`src/rtl/fetch_stage.sv`:
```
// Instruction fetch front end: PC, 1-cycle-latency imem reads, 2-entry output buffer, redirect flush.
// Optional build macro FETCH_PERF_CNT_EN enables the accepted-fetch counter on fetch_cnt_o.
module fetch_stage #(
  parameter int                 AWIDTH   = 32,
  parameter int                 DWIDTH   = 32,
  parameter logic [AWIDTH-1:0]  BASEADDR = AWIDTH'(32'h0100_0000)
) (
  input  logic              clk,
  input  logic              rst,
  output logic [AWIDTH-1:0] imem_addr_o,
  output logic              imem_rd_o,
  input  logic [DWIDTH-1:0] imem_data_i,
  input  logic              redirect_i,
  input  logic [AWIDTH-1:0] redirect_pc_i,
  output logic              valid_o,
  input  logic              ready_i,
  output logic [AWIDTH-1:0] pc_o,
  output logic [DWIDTH-1:0] insn_o,
  output logic [31:0]       fetch_cnt_o
);

  logic [AWIDTH-1:0] r_pc;
  logic [AWIDTH-1:0] r_issued_pc;
  logic              r_inflight;
  logic [1:0]        r_cnt;
  logic              r_head;
  logic              r_tail;
  logic [AWIDTH-1:0] r_pc_buf   [2];
  logic [DWIDTH-1:0] r_insn_buf [2];

  logic              w_pop;
  logic              w_push;
  logic              w_issue;
  logic [2:0]        w_pending;
  logic [AWIDTH-1:0] w_redirect_pc;

  assign w_pop         = valid_o && ready_i;
  // Buffered entries plus the read still in flight, after this cycle's pop.
  assign w_pending     = {1'b0, r_cnt} + 3'(r_inflight) - 3'(w_pop);
  assign w_issue       = !rst && !redirect_i && (w_pending < 3'd2);
  // A response due in the redirect cycle is dropped here; no read issues in that
  // cycle, so nothing older than the redirect can arrive afterwards.
  assign w_push        = r_inflight && !redirect_i;
  assign w_redirect_pc = redirect_pc_i & ~AWIDTH'(3);

  assign imem_rd_o   = w_issue;
  assign imem_addr_o = r_pc;
  assign valid_o     = (r_cnt != 2'd0);
  assign pc_o        = r_pc_buf[r_head];
  assign insn_o      = r_insn_buf[r_head];

  always_ff @(posedge clk) begin
    if (rst) begin
      r_pc        <= BASEADDR;
      r_issued_pc <= BASEADDR;
      r_inflight  <= 1'b0;
      r_cnt       <= 2'd0;
      r_head      <= 1'b0;
      r_tail      <= 1'b0;
      // NOTE: the buffer storage is reset only because pc_o/insn_o must read 0 after
      // reset; plain data storage normally needs no reset.
      for (int i = 0; i < 2; i++) begin
        r_pc_buf[i]   <= '0;
        r_insn_buf[i] <= '0;
      end
    end else begin
      // NOTE: non-blocking assignments everywhere here, so every branch reads the
      // pre-edge values regardless of statement order.
      r_inflight <= w_issue;
      if (w_issue) begin
        r_issued_pc <= r_pc;
      end
      if (redirect_i) begin
        r_pc   <= w_redirect_pc;
        r_cnt  <= 2'd0;
        r_head <= 1'b0;
        r_tail <= 1'b0;
      end else begin
        if (w_issue) begin
          r_pc <= r_pc + AWIDTH'(4);
        end
        if (w_push) begin
          r_pc_buf[r_tail]   <= r_issued_pc;
          r_insn_buf[r_tail] <= imem_data_i;
          r_tail             <= ~r_tail;
        end
        if (w_pop) begin
          r_head <= ~r_head;
        end
        case ({w_push, w_pop})
          2'b10:   r_cnt <= r_cnt + 2'd1;
          2'b01:   r_cnt <= r_cnt - 2'd1;
          default: r_cnt <= r_cnt;
        endcase
      end
    end
  end

`ifdef FETCH_PERF_CNT_EN
  logic [31:0] r_fetch_cnt;

  always_ff @(posedge clk) begin
    if (rst) begin
      r_fetch_cnt <= '0;
    end else if (w_pop) begin
      r_fetch_cnt <= r_fetch_cnt + 32'd1;
    end
  end

  assign fetch_cnt_o = r_fetch_cnt;
`else
  assign fetch_cnt_o = '0;
`endif

endmodule
```
`config.mk`:
```
export PLATFORM = ihp-sg13g2
export DESIGN_NAME = fetch_stage
export DESIGN_NICKNAME = d
export VERILOG_FILES = /design/src/rtl/fetch_stage.sv
export SDC_FILE = /design/constraint.sdc
export NUM_CORES = 1
export LEC_CHECK = 0
export ABC_AREA = 1
export BUFFER_PORTS_ARGS = -buffer_cell sg13g2_buf_2
export CAP_MARGIN = 10
export CORE_MARGIN = 17
export CORE_UTILIZATION = 55
export CTS_CLUSTER_DIAMETER = 50
export DETAILED_ROUTE_END_ITERATION = 12
export PLACE_DENSITY = 0.82
export SETUP_SLACK_MARGIN = 0.3
export SLEW_MARGIN = 15
export SYNTH_ARGS = -nofsm -noshare
export SYNTH_HDL_FRONTEND = slang
export SYNTH_SLANG_ARGS = --single-unit
```
`constraint.sdc`:
```
create_clock -name clk -period 2.6 [get_ports clk]
set_input_delay 0.26 -clock clk [delete_from_list [all_inputs] [get_ports clk]]
set_output_delay 0.26 -clock clk [all_outputs]
set_load 0.1 [all_outputs]
```
`ihp-sg13g2_excerpts/config.mk`:
```
# Some lines of ihp-sg13g2/config.mk
# The design's config.mk overrides what is set with ?=.
export DONT_USE_CELLS += \
sg13g2_lgcp_1 \
sg13g2_sighold \
sg13g2_slgcp_1 \
sg13g2_dfrbp_2
export IO_PLACER_V ?= Metal2
export IO_PLACER_H ?= Metal3
export CORE_MARGIN ?= 17.5
export PLACE_DENSITY ?= 0.65
export MIN_ROUTING_LAYER    ?= Metal2
export MAX_ROUTING_LAYER    ?= Metal5
```
`ihp-sg13g2_excerpts/tech.lef`:
```
# Some lines of ihp-sg13g2/lef/sg13g2_tech.lef
LAYER Metal2
  TYPE ROUTING ;
  DIRECTION VERTICAL ;
  PITCH 0.48 ;
  WIDTH 0.20 ;
END Metal2
LAYER Metal3
  TYPE ROUTING ;
  DIRECTION HORIZONTAL ;
  PITCH 0.42 ;
  WIDTH 0.20 ;
END Metal3
LAYER Metal4
  TYPE ROUTING ;
  DIRECTION VERTICAL ;
  PITCH 0.48 ;
  WIDTH 0.20 ;
END Metal4
LAYER Metal5
  TYPE ROUTING ;
  DIRECTION HORIZONTAL ;
  PITCH 0.42 ;
  WIDTH 0.20 ;
END Metal5
# Some lines of ihp-sg13g2/lef/sg13g2_stdcell.lef
SITE CoreSite
  CLASS CORE ;
  SIZE 0.48 BY 3.78 ;
END CoreSite
```
`ihp-sg13g2_excerpts/setRC.tcl`:
```
# Some lines of ihp-sg13g2/setRC.tcl
# Resistance in kohm and capacitance in pF, per um of wire. Final timing uses extracted values instead.
set_layer_rc -layer Metal2 -resistance 2.53519E-03 -capacitance 1.69121E-04
set_layer_rc -layer Metal3 -resistance 1.54329E-03 -capacitance 1.82832E-04
set_layer_rc -layer Metal4 -resistance 6.31424E-04 -capacitance 1.66454E-04
set_layer_rc -layer Metal5 -resistance 6.84051E-04 -capacitance 8.57431E-05
set_wire_rc -signal -resistance 2.07259E-03 -capacitance 1.73072E-04
set_wire_rc -clock -resistance 2.48603E-03 -capacitance 1.44812E-04
```
`ihp-sg13g2_excerpts/cells.lib`:
```
/* Excerpt of the cell library that the flow read, with its values unchanged. Cells: for some kinds
   of gate, the type with the most instances after synthesis of the first run. It also covers part
   of the worst setup path after layout of the first run. Some of that path's arcs have their delay
   table, in full. The other tables are samples, cut to their first index points. Everything else is
   left out. */
/* ihp-sg13g2/lib/sg13g2_stdcell_typ_1p20V_25C.lib */
library (sg13g2_stdcell_typ_1p20V_25C) {
  delay_model : table_lookup;
  capacitive_load_unit (1,pf);
  leakage_power_unit : "1pW";
  time_unit : "1ns";
  voltage_unit : "1V";
  nom_temperature : 25;
  nom_voltage : 1.2;
  operating_conditions (sg13g2_stdcell_typ_1p20V_25C) {
    process : 1;
    temperature : 25;
    voltage : 1.2;
  }
  power_lut_template (POWER_7x7ds1) {
    variable_1 : input_transition_time;
    variable_2 : total_output_net_capacitance;
  }
  lu_table_template (TIMING_DELAY_7x7ds1) {
    variable_1 : input_net_transition;
    variable_2 : total_output_net_capacitance;
  }
  power_lut_template (passive_POWER_7x1ds1) {
    variable_1 : input_transition_time;
  }
  cell (sg13g2_dfrbpq_1) {
    area : 48.9888;
    cell_leakage_power : 510.516;
    pin (Q) {
      direction : "output";
      function : "IQ";
    }
    pin (CLK) {
      direction : "input";
      capacitance : 0.00276968;
      rise_capacitance : 0.00296935;
      fall_capacitance : 0.00253673;
      internal_power () {
        rise_power (passive_POWER_7x1ds1) {
          index_1 ("0.0186, 0.0966, 0.174");
          values ( \
            "0.0110468, 0.0106605, 0.0106869" \
          );
        }
      }
    }
    pin (D) {
      direction : "input";
      capacitance : 0.00141962;
      rise_capacitance : 0.00140953;
      fall_capacitance : 0.00142972;
    }
    pin (RESET_B) {
      direction : "input";
      capacitance : 0.00508666;
      rise_capacitance : 0.00509659;
      fall_capacitance : 0.00507838;
    }
    ff (IQ,IQN) {
      clear : "RESET_B'";
      clocked_on : "CLK";
      next_state : "D";
    }
  }
  cell (sg13g2_nand2_1) {
    area : 7.2576;
    cell_leakage_power : 81.2456;
    pin (Y) {
      direction : "output";
      function : "!(A*B)";
    }
    pin (A) {
      direction : "input";
      capacitance : 0.00288593;
      rise_capacitance : 0.00292764;
      fall_capacitance : 0.00284422;
    }
    pin (B) {
      direction : "input";
      capacitance : 0.00297812;
      rise_capacitance : 0.00309603;
      fall_capacitance : 0.0028602;
    }
  }
  cell (sg13g2_nand2_2) {
    area : 10.8864;
    pin (Y) {
      direction : "output";
      function : "!(A*B)";
      timing () {
        related_pin : "A";
        timing_sense : negative_unate;
        timing_type : combinational;
        cell_rise (TIMING_DELAY_7x7ds1) {
          index_1 ("0.0186, 0.0966, 0.174, 0.3294, 0.6408, 1.263, 2.5074");
          index_2 ("0.001, 0.0468, 0.078, 0.1296, 0.216, 0.36, 0.6");
          values ( \
            "0.0204448, 0.0866931, 0.130066, 0.201709, 0.321519, 0.521535, 0.854174", \
            "0.0389719, 0.129352, 0.17423, 0.246253, 0.366263, 0.566894, 0.898911", \
            "0.0479238, 0.162963, 0.213153, 0.287989, 0.408361, 0.608127, 0.94122", \
            "0.0586559, 0.215349, 0.278572, 0.365618, 0.493871, 0.696396, 1.0294", \
            "0.0700427, 0.290943, 0.376267, 0.490198, 0.644725, 0.866484, 1.20814", \
            "0.0791267, 0.387389, 0.510154, 0.665455, 0.870482, 1.14542, 1.53377", \
            "0.0791996, 0.503868, 0.678895, 0.90381, 1.19155, 1.56492, 2.05927" \
          );
        }
      }
    }
    pin (A) {
      direction : "input";
      capacitance : 0.00559162;
      rise_capacitance : 0.00568422;
      fall_capacitance : 0.00549903;
    }
    pin (B) {
      direction : "input";
      capacitance : 0.00571313;
      rise_capacitance : 0.00595231;
      fall_capacitance : 0.00547395;
    }
  }
  cell (sg13g2_nor3_2) {
    area : 16.3296;
    pin (Y) {
      direction : "output";
      function : "!(A+B+C)";
      timing () {
        related_pin : "B";
        timing_sense : negative_unate;
        timing_type : combinational;
        cell_rise (TIMING_DELAY_7x7ds1) {
          index_1 ("0.0186, 0.0966, 0.174, 0.3294, 0.6408, 1.263, 2.5074");
          index_2 ("0.001, 0.0468, 0.078, 0.1296, 0.216, 0.36, 0.6");
          values ( \
            "0.0646975, 0.269395, 0.406645, 0.633352, 1.01275, 1.64505, 2.69874", \
            "0.0892436, 0.298488, 0.43628, 0.663492, 1.04352, 1.67575, 2.72967", \
            "0.103805, 0.324675, 0.46273, 0.689967, 1.07028, 1.70316, 2.75697", \
            "0.121817, 0.374676, 0.516109, 0.744561, 1.12484, 1.75806, 2.81241", \
            "0.144463, 0.459076, 0.61494, 0.853322, 1.23753, 1.87139, 2.92623", \
            "0.178861, 0.584793, 0.771326, 1.04058, 1.44919, 2.09473, 3.1501", \
            "0.233236, 0.762208, 1.00207, 1.33103, 1.8054, 2.50736, 3.5984" \
          );
        }
      }
    }
    pin (A) {
      direction : "input";
      capacitance : 0.00575969;
      rise_capacitance : 0.00569391;
      fall_capacitance : 0.00582547;
    }
    pin (B) {
      direction : "input";
      capacitance : 0.0057518;
      rise_capacitance : 0.00575015;
      fall_capacitance : 0.00575344;
    }
    pin (C) {
      direction : "input";
      capacitance : 0.00557185;
      rise_capacitance : 0.00574315;
      fall_capacitance : 0.00540054;
    }
  }
  cell (sg13g2_o21ai_1) {
    area : 9.072;
    cell_leakage_power : 126.64;
    pin (Y) {
      direction : "output";
      function : "!((A1+A2)*B1)";
      internal_power () {
        related_pin : "B1";
        rise_power (POWER_7x7ds1) {
          index_1 ("0.0186, 0.0966, 0.174");
          index_2 ("0.001, 0.0234, 0.039");
          values ( \
            "0.00172614, 0.00224959, 0.00224182", \
            "0.00156982, 0.00200902, 0.00204874", \
            "0.00172095, 0.00186158, 0.00200056" \
          );
        }
      }
    }
    pin (A1) {
      direction : "input";
      capacitance : 0.00337155;
      rise_capacitance : 0.00346418;
      fall_capacitance : 0.00327892;
    }
    pin (A2) {
      direction : "input";
      capacitance : 0.0033406;
      rise_capacitance : 0.00352754;
      fall_capacitance : 0.00315366;
    }
    pin (B1) {
      direction : "input";
      capacitance : 0.00320963;
      rise_capacitance : 0.00329962;
      fall_capacitance : 0.00311964;
    }
  }
}
```
# Cells and area after synthesis of the first run, for the excerpt's cell types
[synth_cell_usage]
columns = ["cell", "count", "area_um2"]
rows = [
  ["nand2_1", 225, 1633.0],
  ["o21ai_1", 217, 1968.6],
  ["dfrbpq_1", 190, 9307.9],
  ["nor3_2", 9, 147.0],
  ["types not in the excerpt (20)", 431, 3208.7],
  ["total", 1072, 16265.1],
]

# Slew, load and delay along the final worst setup path of the first run
# Loads are pin plus wire capacitance. Wire resistance can move a delay away from a plain table lookup.
[layout_path_start]
kind = "flip-flop to flip-flop"
launch_clk_at_ns = 0.3673
[layout_path_arcs]
columns = ["cell", "arc", "edges", "wire_delay_in_ns", "in_slew_ns", "fanout", "output_load_pF", "cell_delay_ns", "t_out_ns"]
rows = [
  ["dfrbpq_2", "CLK->Q", "rise->rise", 0.0000, 0.0279, 5, 0.0236, 0.2072, 0.5746],
  ["nand3_1", "B->Y", "rise->fall", 0.0002, 0.0596, 2, 0.0120, 0.1355, 0.7103],
  ["nor3_2", "B->Y", "fall->rise", 0.0002, 0.1217, 3, 0.0134, 0.1514, 0.8618],
  ["nand4_1", "D->Y", "rise->fall", 0.0002, 0.1227, 2, 0.0119, 0.2037, 1.0658],
  ["nor3_2", "B->Y", "fall->rise", 0.0002, 0.1654, 2, 0.0091, 0.1410, 1.2070],
  ["nand4_1", "D->Y", "rise->fall", 0.0001, 0.1046, 2, 0.0118, 0.1978, 1.4049],
  ["nor3_2", "B->Y", "fall->rise", 0.0002, 0.1645, 3, 0.0115, 0.1525, 1.5576],
  ["nand4_1", "D->Y", "rise->fall", 0.0001, 0.1174, 2, 0.0114, 0.1979, 1.7556],
  ["nor3_2", "B->Y", "fall->rise", 0.0002, 0.1616, 3, 0.0141, 0.1638, 1.9196],
  ["nand4_1", "A->Y", "rise->fall", 0.0002, 0.1308, 2, 0.0156, 0.2172, 2.1371],
  ["nor3_2", "B->Y", "fall->rise", 0.0003, 0.2078, 4, 0.0176, 0.1903, 2.3276],
  ["buf_1", "A->X", "rise->rise", 0.0001, 0.1561, 1, 0.0093, 0.1237, 2.4513],
  ["inv_2", "A->Y", "rise->fall", 0.0001, 0.0501, 2, 0.0134, 0.0419, 2.4933],
  ["nand2_2", "A->Y", "fall->rise", 0.0002, 0.0309, 1, 0.0078, 0.0338, 2.5272],
  ["nand3_1", "A->Y", "rise->fall", 0.0001, 0.0356, 1, 0.0041, 0.0688, 2.5961],
  ["a21oi_1", "A1->Y", "fall->rise", 0.0000, 0.0669, 1, 0.0022, 0.0699, 2.6660],
]
[layout_path_end]
arrival_time_ns = 2.6660
required_ns = 2.8435
slack_ns = 0.1774

==> results of run 1 <==
## path summary, 6_finish.rpt
path | slack, ps | to | cells past startpoint | startpoint
worst max-delay path | 180 | imem_addr_o[27]$_SDFFE_PP0P_ | 15 | imem_addr_o[2]$_SDFFE_PP0P_
worst min-delay path | 60 | r_insn_buf[0][3]$_SDFFCE_PN0P_ | 3 | imem_data_i[3]
worst max register to register | 180 | imem_addr_o[27]$_SDFFE_PP0P_ | 15 | imem_addr_o[2]$_SDFFE_PP0P_
worst min register to register | 290 | r_pc_buf[0][3]$_SDFFCE_PN0P_ | 2 | r_issued_pc[3]$_SDFFE_PP0P_
## synth_stat cells, types with 9 or more instances
master           number  area share [%]
sg13g2_nand2_1      225              10
sg13g2_o21ai_1      217              12
sg13g2_dfrbpq_1     190              57
sg13g2_inv_1        169             5.7
sg13g2_buf_1        100             4.5
sg13g2_a21oi_1       63             3.5
sg13g2_a22oi_1       27             1.8
sg13g2_nand3_1       24             1.3
sg13g2_nor2_1        12            0.54
sg13g2_nand4_1       10            0.67
sg13g2_nor3_2         9            0.90
## per-layer routing
metal / part of all wire, % / track usage (%) / vias to the layer above
Metal2: 55 / 27.6 / 3498
Metal5: 0.035 / 0 / -
Metal1: - / - / 4252
Metal4: 3.1 / 0.230 / 2
Metal3: 41 / 15.7 / 170
## cell type report
| type | instances | area (µm²) |
|---|---|---|
| inverters | 169 | 922 |
| flip-flops and latches | 190 | 9320 |
| clock inverters | 2 | 10.9 |
| multi-input cells | 610 | 5300 |
| repair buffers | 273 | 2280 |
| fillers | 1296 | 7510 |
| tie cells | 226 | 1640 |
| clock buffers | 51 | 1520 |
## critical path, stage by stage, from the launching register on
cell             delay, ps
sg13g2_dfrbpq_2        210
sg13g2_nand3_1         140
sg13g2_nor3_2          150
sg13g2_nand4_1         200
sg13g2_nor3_2          140
sg13g2_nand4_1         200
sg13g2_nor3_2          150
sg13g2_nand4_1         200
sg13g2_nor3_2          160
sg13g2_nand4_1         220
sg13g2_nor3_2          190
sg13g2_buf_1           120
sg13g2_inv_2            40
sg13g2_nand2_2          30
sg13g2_nand3_1          70
sg13g2_a21oi_1          70
## power by group through the flow
stage / clock network [µW] / registers [µW] / logic [µW]
4_1_cts: 2750 / 4100 / 601
5_1_grt: 2870 / 4110 / 657
3_3_place_gp: 0 / 4140 / 589
3_5_place_dp: 0 / 4140 / 597
6_report: 2730 / 4100 / 613
2_1_floorplan: 0 / 4220 / 373
## timing repair
action	CTS	global route
pin swaps	2	17
endpoints found under the setup margin	5	7
setup buffers	7	19
resized for setup	0	5
## through the flow
stage / hold WS (ps) / worst slack, ps
floorplan: 268 / 350
global placement: 271 / 348
detailed placement: 281 / 189
CTS: 34.7 / 336
global route: 29.1 / 50.4
finish: 60.1 / 177
## logic make-up after synthesis
kind of cell,count (synthesis),share of synthesized area [%]
other cells,2,0.0892
flops,190,57.2
compound gates,310,17.7
buf+inv,270,10.2
simple gates,295,14.4
xor+xnor,5,0.446
## registers in the layout (all words and copies together), names as in the netlist, named ones only
register     flops
imem_addr_o     30
r_insn_buf      64
r_tail           1
r_pc_buf        60
r_issued_pc     30
r_cnt            2
r_head           1
r_inflight       1
==> flow_metrics.env, run 1 <==
export IMPL_drt_pass_1_iters=5
export IMPL_p_clk_share_pct=36.6
export IMPL_wirelength_metal2_um=18900
export IMPL_timing_fmax_mhz=413
export IMPL_leakage_uw=0.596
export IMPL_buffer_ports_inserted=159
export IMPL_postSynthCellCount=1072
export IMPL_cts_buffers_inserted=49
export IMPL_worst_hold_path_type="primary input to flip-flop"
export IMPL_hpwlAfterDp_um=25800
export IMPL_yosys_register_bits=190
export IMPL_fin_skew_ps=2.98
export IMPL_post_cts_hold_buffer_count=0
export IMPL_remaining_drc_errors=0
export IMPL_areaGrowthSynthToFinish_pct=29.0
export IMPL_clock_root_buffer="sg13g2_buf_8"
export IMPL_critPathCaptureType="flip-flop"
export IMPL_vias_per_cell=5.21
export IMPL_timing_worst_slew_pin_value_ps=327
export IMPL_grt_pass1_wl_um=52600
export IMPL_avgSynthCellArea_um2=15.2
export IMPL_grt_overflow=0
export IMPL_crit_path_start_kind="flip-flop"
export IMPL_maximum_number_of_pins_on_one_net_before_global_route_repair=17
export IMPL_placed_cells_incl_taps=1442
export IMPL_max_vdd_ir_drop_v=0.00810
export IMPL_final_core_util_pct=73.6
export IMPL_vias=7922
export IMPL_metal3_length_um=14100
export IMPL_synth_lib_cells_used_distinct=24
export IMPL_power_share_switching_pct=19.2
export IMPL_clk_pin_slew_worst_paths_ps=30
export IMPL_tapCellCount=0
export IMPL_power_density_mw_per_mm2=355
export IMPL_cts_tree="built"
export IMPL_cts_max_level=5
export IMPL_min_period_ps=2420
export IMPL_power_share_sequential_pct=55.1
export IMPL_finalHoldViolCount=0
export IMPL_drt_antenna_violating_nets=0
export IMPL_antenna_found_initial=0
export IMPL_finalCritPeriodShare_pct=93.2
export IMPL_initialDrtViolationCount=396
export IMPL_detailed_place_area_mm2=0.0193
export IMPL_synth_seq_area_share_pct=57.2
export IMPL_power_switching_uw=1430
export IMPL_maxSlewViolCount=0
export IMPL_timing_critical_path_required_ps=2840
export IMPL_criticalPathCategory="flip-flop to flip-flop"
export IMPL_outcome="complete, but fails checks"
export IMPL_die_width_um=206
export IMPL_violations="max-fanout violations"
export IMPL_setup_viol_count_final=0
export IMPL_mostFrequentLayoutCell="sg13g2_nand2_1"
export IMPL_fin_cells=1521
export IMPL_metal4_length_um=1060
export IMPL_post_route_cells_drive_above_1_share_pct=15.1
export IMPL_finalPower_uw=7450
export IMPL_clkSinkCount=190
export IMPL_antenna_diode_count=0
export IMPL_layout_cells_most_common_list="223 x sg13g2_nand2_1, 217 x sg13g2_o21ai_1, 190 x sg13g2_tiehi, 185 x sg13g2_dfrbpq_1, 170 x sg13g2_inv_1"
export IMPL_die_area_mm2=0.0424
export IMPL_synth_top_flop_cell="sg13g2_dfrbpq_1"
export IMPL_route_detailed_wl_per_inst_um=22.4
export IMPL_num_rows=44
export IMPL_postRouteWirelength_um=34100
export IMPL_nets=1587
export IMPL_globalplace_congestion=0.555
export IMPL_drv_fanout=1
export IMPL_rsz0062_at_grt="true"
export IMPL_initial_utilization_pct=57.1
export IMPL_synth_warning_count=1
export IMPL_core_area_mm2=0.0285
export IMPL_crit_path_max_fanout=5
export IMPL_grtUsageTotal_pct=10.6
export IMPL_worst_slew_margin_rel_pct=87.0
export IMPL_synth_area_mm2=0.0163
export IMPL_power_share_combinational_pct=8.2
export IMPL_ctsLongestPathBuffers=3
export IMPL_worst_endpoint_arrival_ps=2670
export IMPL_chip_height_um=206
export IMPL_setup_tns_ps=0
export IMPL_first_global_vias=8052
export IMPL_clkLatencyLatePin_ps=370
export IMPL_layout_cell_area_non_filler_mm2=0.0210
export IMPL_internal_power_consumption_uw=6020
export IMPL_timing_max_cap_violations=0
export IMPL_design_portCount=198
Note: power is estimated with default switching activity, not from simulation.
==> inputs of run 2 (changes only) <==
Settings changed: CORE_UTILIZATION 55 to 60, PLACE_DENSITY 0.82 to 0.88.
Clock period 2.6 ns to 3 ns, I/O delays scaled along.
==> run 2 against run 1 <==
Compared with the run above:
- the flow still finishes with violations (max-fanout violations)
- routed wire length rose by 0.48%
- count of clock-buffer cells in the layout fell by 2
- sequential power fell by 13%
- global-route usage rose by 0.91 points
- cell area fell by 0.95%
- final cell count fell by 1.6%
- setup slack improved by 310 ps
- first-iteration DRC count rose by 32%
- fmax fell by 3.6%
==> flow_metrics.env, run 2 (synthesis gave the netlist of run 1 again) <==
export IMPL_outcome="complete, but fails checks"
export IMPL_violations="max-fanout violations"
export IMPL_clock_root_buffer="sg13g2_buf_8"
export IMPL_num_rows=43
export IMPL_vias=7980
export IMPL_setup_tns_ps=0
export IMPL_worst_slew_margin_rel_pct=88.0
export IMPL_areaGrowthSynthToFinish_pct=27.8
export IMPL_crit_chain="nand3_1 > nor3_2 > nand4_1 > nor3_2 > nand4_1 > buf_2 > nor3_2 > nand4_1 > nor3_2 > nand4_1 > buf_4 > nor3_2 > nand2_1 > nand2_1 > nand3_1 > a21oi_1"
export IMPL_metal4_usage_pct=0.483
export IMPL_crit_path_max_fanout=6
export IMPL_critical_path_endpoint="imem_addr_o[28]$_SDFFE_PP0P_"
export IMPL_finalHoldViolCount=0
export IMPL_rrSetupSlack_ps=490
export IMPL_clkLatencyLatePin_ps=370
export IMPL_use_metal2_pct=30.3
export IMPL_grtUsageTotal_pct=11.5
export IMPL_leakage_uw=0.512
export IMPL_die_area_mm2=0.0395
export IMPL_largest_register="r_insn_buf"
export IMPL_slowest_stage_cell_crit_path="sg13g2_dfrbpq_1"
export IMPL_core_area_mm2=0.0267
export IMPL_drt_pass_1_iters=5
export IMPL_fin_skew_ps=5.32
export IMPL_multi_input_area_mm2=0.00528
export IMPL_post_cts_hold_buffer_count=0
export IMPL_hold_path_depth=3
export IMPL_antenna_diode_count=0
export IMPL_remaining_drc_errors=0
export IMPL_antenna_found_initial=0
export IMPL_globalplace_congestion=0.571
export IMPL_cts_post_setup_buffers_inserted=0
export IMPL_timing_critical_path_required_ps=3240
export IMPL_worst_endpoint_arrival_ps=2760
export IMPL_layout_cells_most_common_list="225 x sg13g2_nand2_1, 217 x sg13g2_o21ai_1, 190 x sg13g2_dfrbpq_1, 190 x sg13g2_tiehi, 171 x sg13g2_inv_1"
export IMPL_buffer_ports_inserted=159
export IMPL_worst_hold_path_type="primary input to flip-flop"
export IMPL_maxSlewViolCount=0
export IMPL_maximum_number_of_pins_on_one_net_before_global_route_repair=17
export IMPL_postRouteWirelength_um=34200
export IMPL_vias_per_cell=5.33
export IMPL_ctsLongestPathBuffers=3
export IMPL_min_period_ps=2510
export IMPL_grt_overflow=0
export IMPL_cts_tree="built"
export IMPL_worst_r2r_startpoint="imem_addr_o[3]$_SDFFE_PP0P_"
export IMPL_critPathCaptureType="flip-flop"
export IMPL_fin_cells=1497
export IMPL_finalPower_uw=6450
export IMPL_hpwlAfterDp_um=26100
export IMPL_timing_max_cap_violations=0
export IMPL_worst_path_largest_cell_delay_ps=240
export IMPL_timing_worst_slew_pin_value_ps=301
export IMPL_route_detailed_wl_per_inst_um=22.9
export IMPL_rsz0062_at_grt="true"
export IMPL_criticalPathCategory="flip-flop to flip-flop"
export IMPL_setup_viol_count_final=0
export IMPL_startpoint="imem_addr_o[3]$_SDFFE_PP0P_"
export IMPL_finalCritPeriodShare_pct=83.8
export IMPL_design_portCount=198
export IMPL_chip_height_um=199
export IMPL_grt_pass1_wl_um=52800
export IMPL_r2r_end="imem_addr_o[28]$_SDFFE_PP0P_"
export IMPL_cts_buffers_inserted=49
export IMPL_cts_resized=0
export IMPL_post_route_cells_drive_above_1_share_pct=14.8
export IMPL_max_vdd_ir_drop_v=0.00525
export IMPL_mostFrequentLayoutCell="sg13g2_nand2_1"
export IMPL_initial_utilization_pct=61.0
export IMPL_n_fill_cell=1070
export IMPL_tapCellCount=0
export IMPL_register_cell_area_after_layout_mm2=0.00931
export IMPL_crit_path_start_kind="flip-flop"
export IMPL_timing_fmax_mhz=398
export IMPL_grt_busiest_layer="Metal2"
export IMPL_preCtsSetupSlack_ps=507
export IMPL_drt_antenna_violating_nets=0
export IMPL_largest_register_ffs=64
export IMPL_die_width_um=199
export IMPL_clkSinkCount=190
export IMPL_worst_hold_startpoint="imem_data_i[21]"
export IMPL_nets=1565
export IMPL_layout_setup_ws_ps=486
export IMPL_hold_worst_slack_ps=102
export IMPL_grt_metal3_usage_pct=16.6
export IMPL_power_density_mw_per_mm2=310
export IMPL_r2r_worst_path_cells=16
export IMPL_first_global_vias=8034
export IMPL_initialDrtViolationCount=524
export IMPL_clk_pin_slew_worst_paths_ps=30
export IMPL_cts_max_level=5
export IMPL_drv_fanout=1
export IMPL_reg_largest_list="r_insn_buf x64, r_pc_buf x60"
export IMPL_placed_cells_incl_taps=1442
export IMPL_cp_common_cell="sg13g2_nor3_2"
run 2: routing by layer:
metal	up-vias	routed length [µm]
Metal5	-	0
Metal1	4192	-
Metal3	228	14000
Metal4	0	1670
Metal2	3560	18600
run 2: cell type report:
cell class              instances  share of cell area [%]
clock inverters                 2                  0.0524
multi-input cells             610                    25.4
inverters                     169                    4.42
tie cells                     226                    7.89
repair buffers                251                    10.2
clock buffers                  49                    7.24
flip-flops and latches        190                    44.8
run 2: how the worst min path moves through the flow:
| stage | endpoint | slack, ps |
|---|---|---|
| finish | r_insn_buf[0][21]$_SDFFCE_PN0P_ | 100 |
| global placement | r_pc_buf[0][31]$_SDFFCE_PN0P_ | 280 |
| global route | r_insn_buf[0][21]$_SDFFCE_PN0P_ | 70 |
| floorplan | r_pc_buf[0][24]$_SDFFCE_PN0P_ | 270 |
| detailed placement | r_pc_buf[0][24]$_SDFFCE_PN0P_ | 280 |
| CTS | r_insn_buf[0][23]$_SDFFCE_PN0P_ | 80 |
run 2: per-stage QoR:
stage	cell area [µm²]	utilization (%)
CTS	20700	77.8
global route	20800	77.9
detailed placement	19200	72.1
global placement	19200	72.1
floorplan	17900	-
finish	20800	77.9
run 2: where the power goes:
| part | switching, µW | internal (µW) |
|---|---|---|
| registers | 38.1 | 3520 |
| clock network | 779 | 1580 |
| logic | 428 | 99.5 |
run 2: critical path, delay by kind of cell, from the launching register on:
| kind | cells | cell delay (ps) |
|---|---|---|
| flip-flops | 1 | 240 |
| AND/OR/NAND/NOR | 13 | 1810 |
| AO/OA/AOI/OAI | 1 | 80 |
| buffers and inverters | 2 | 230 |
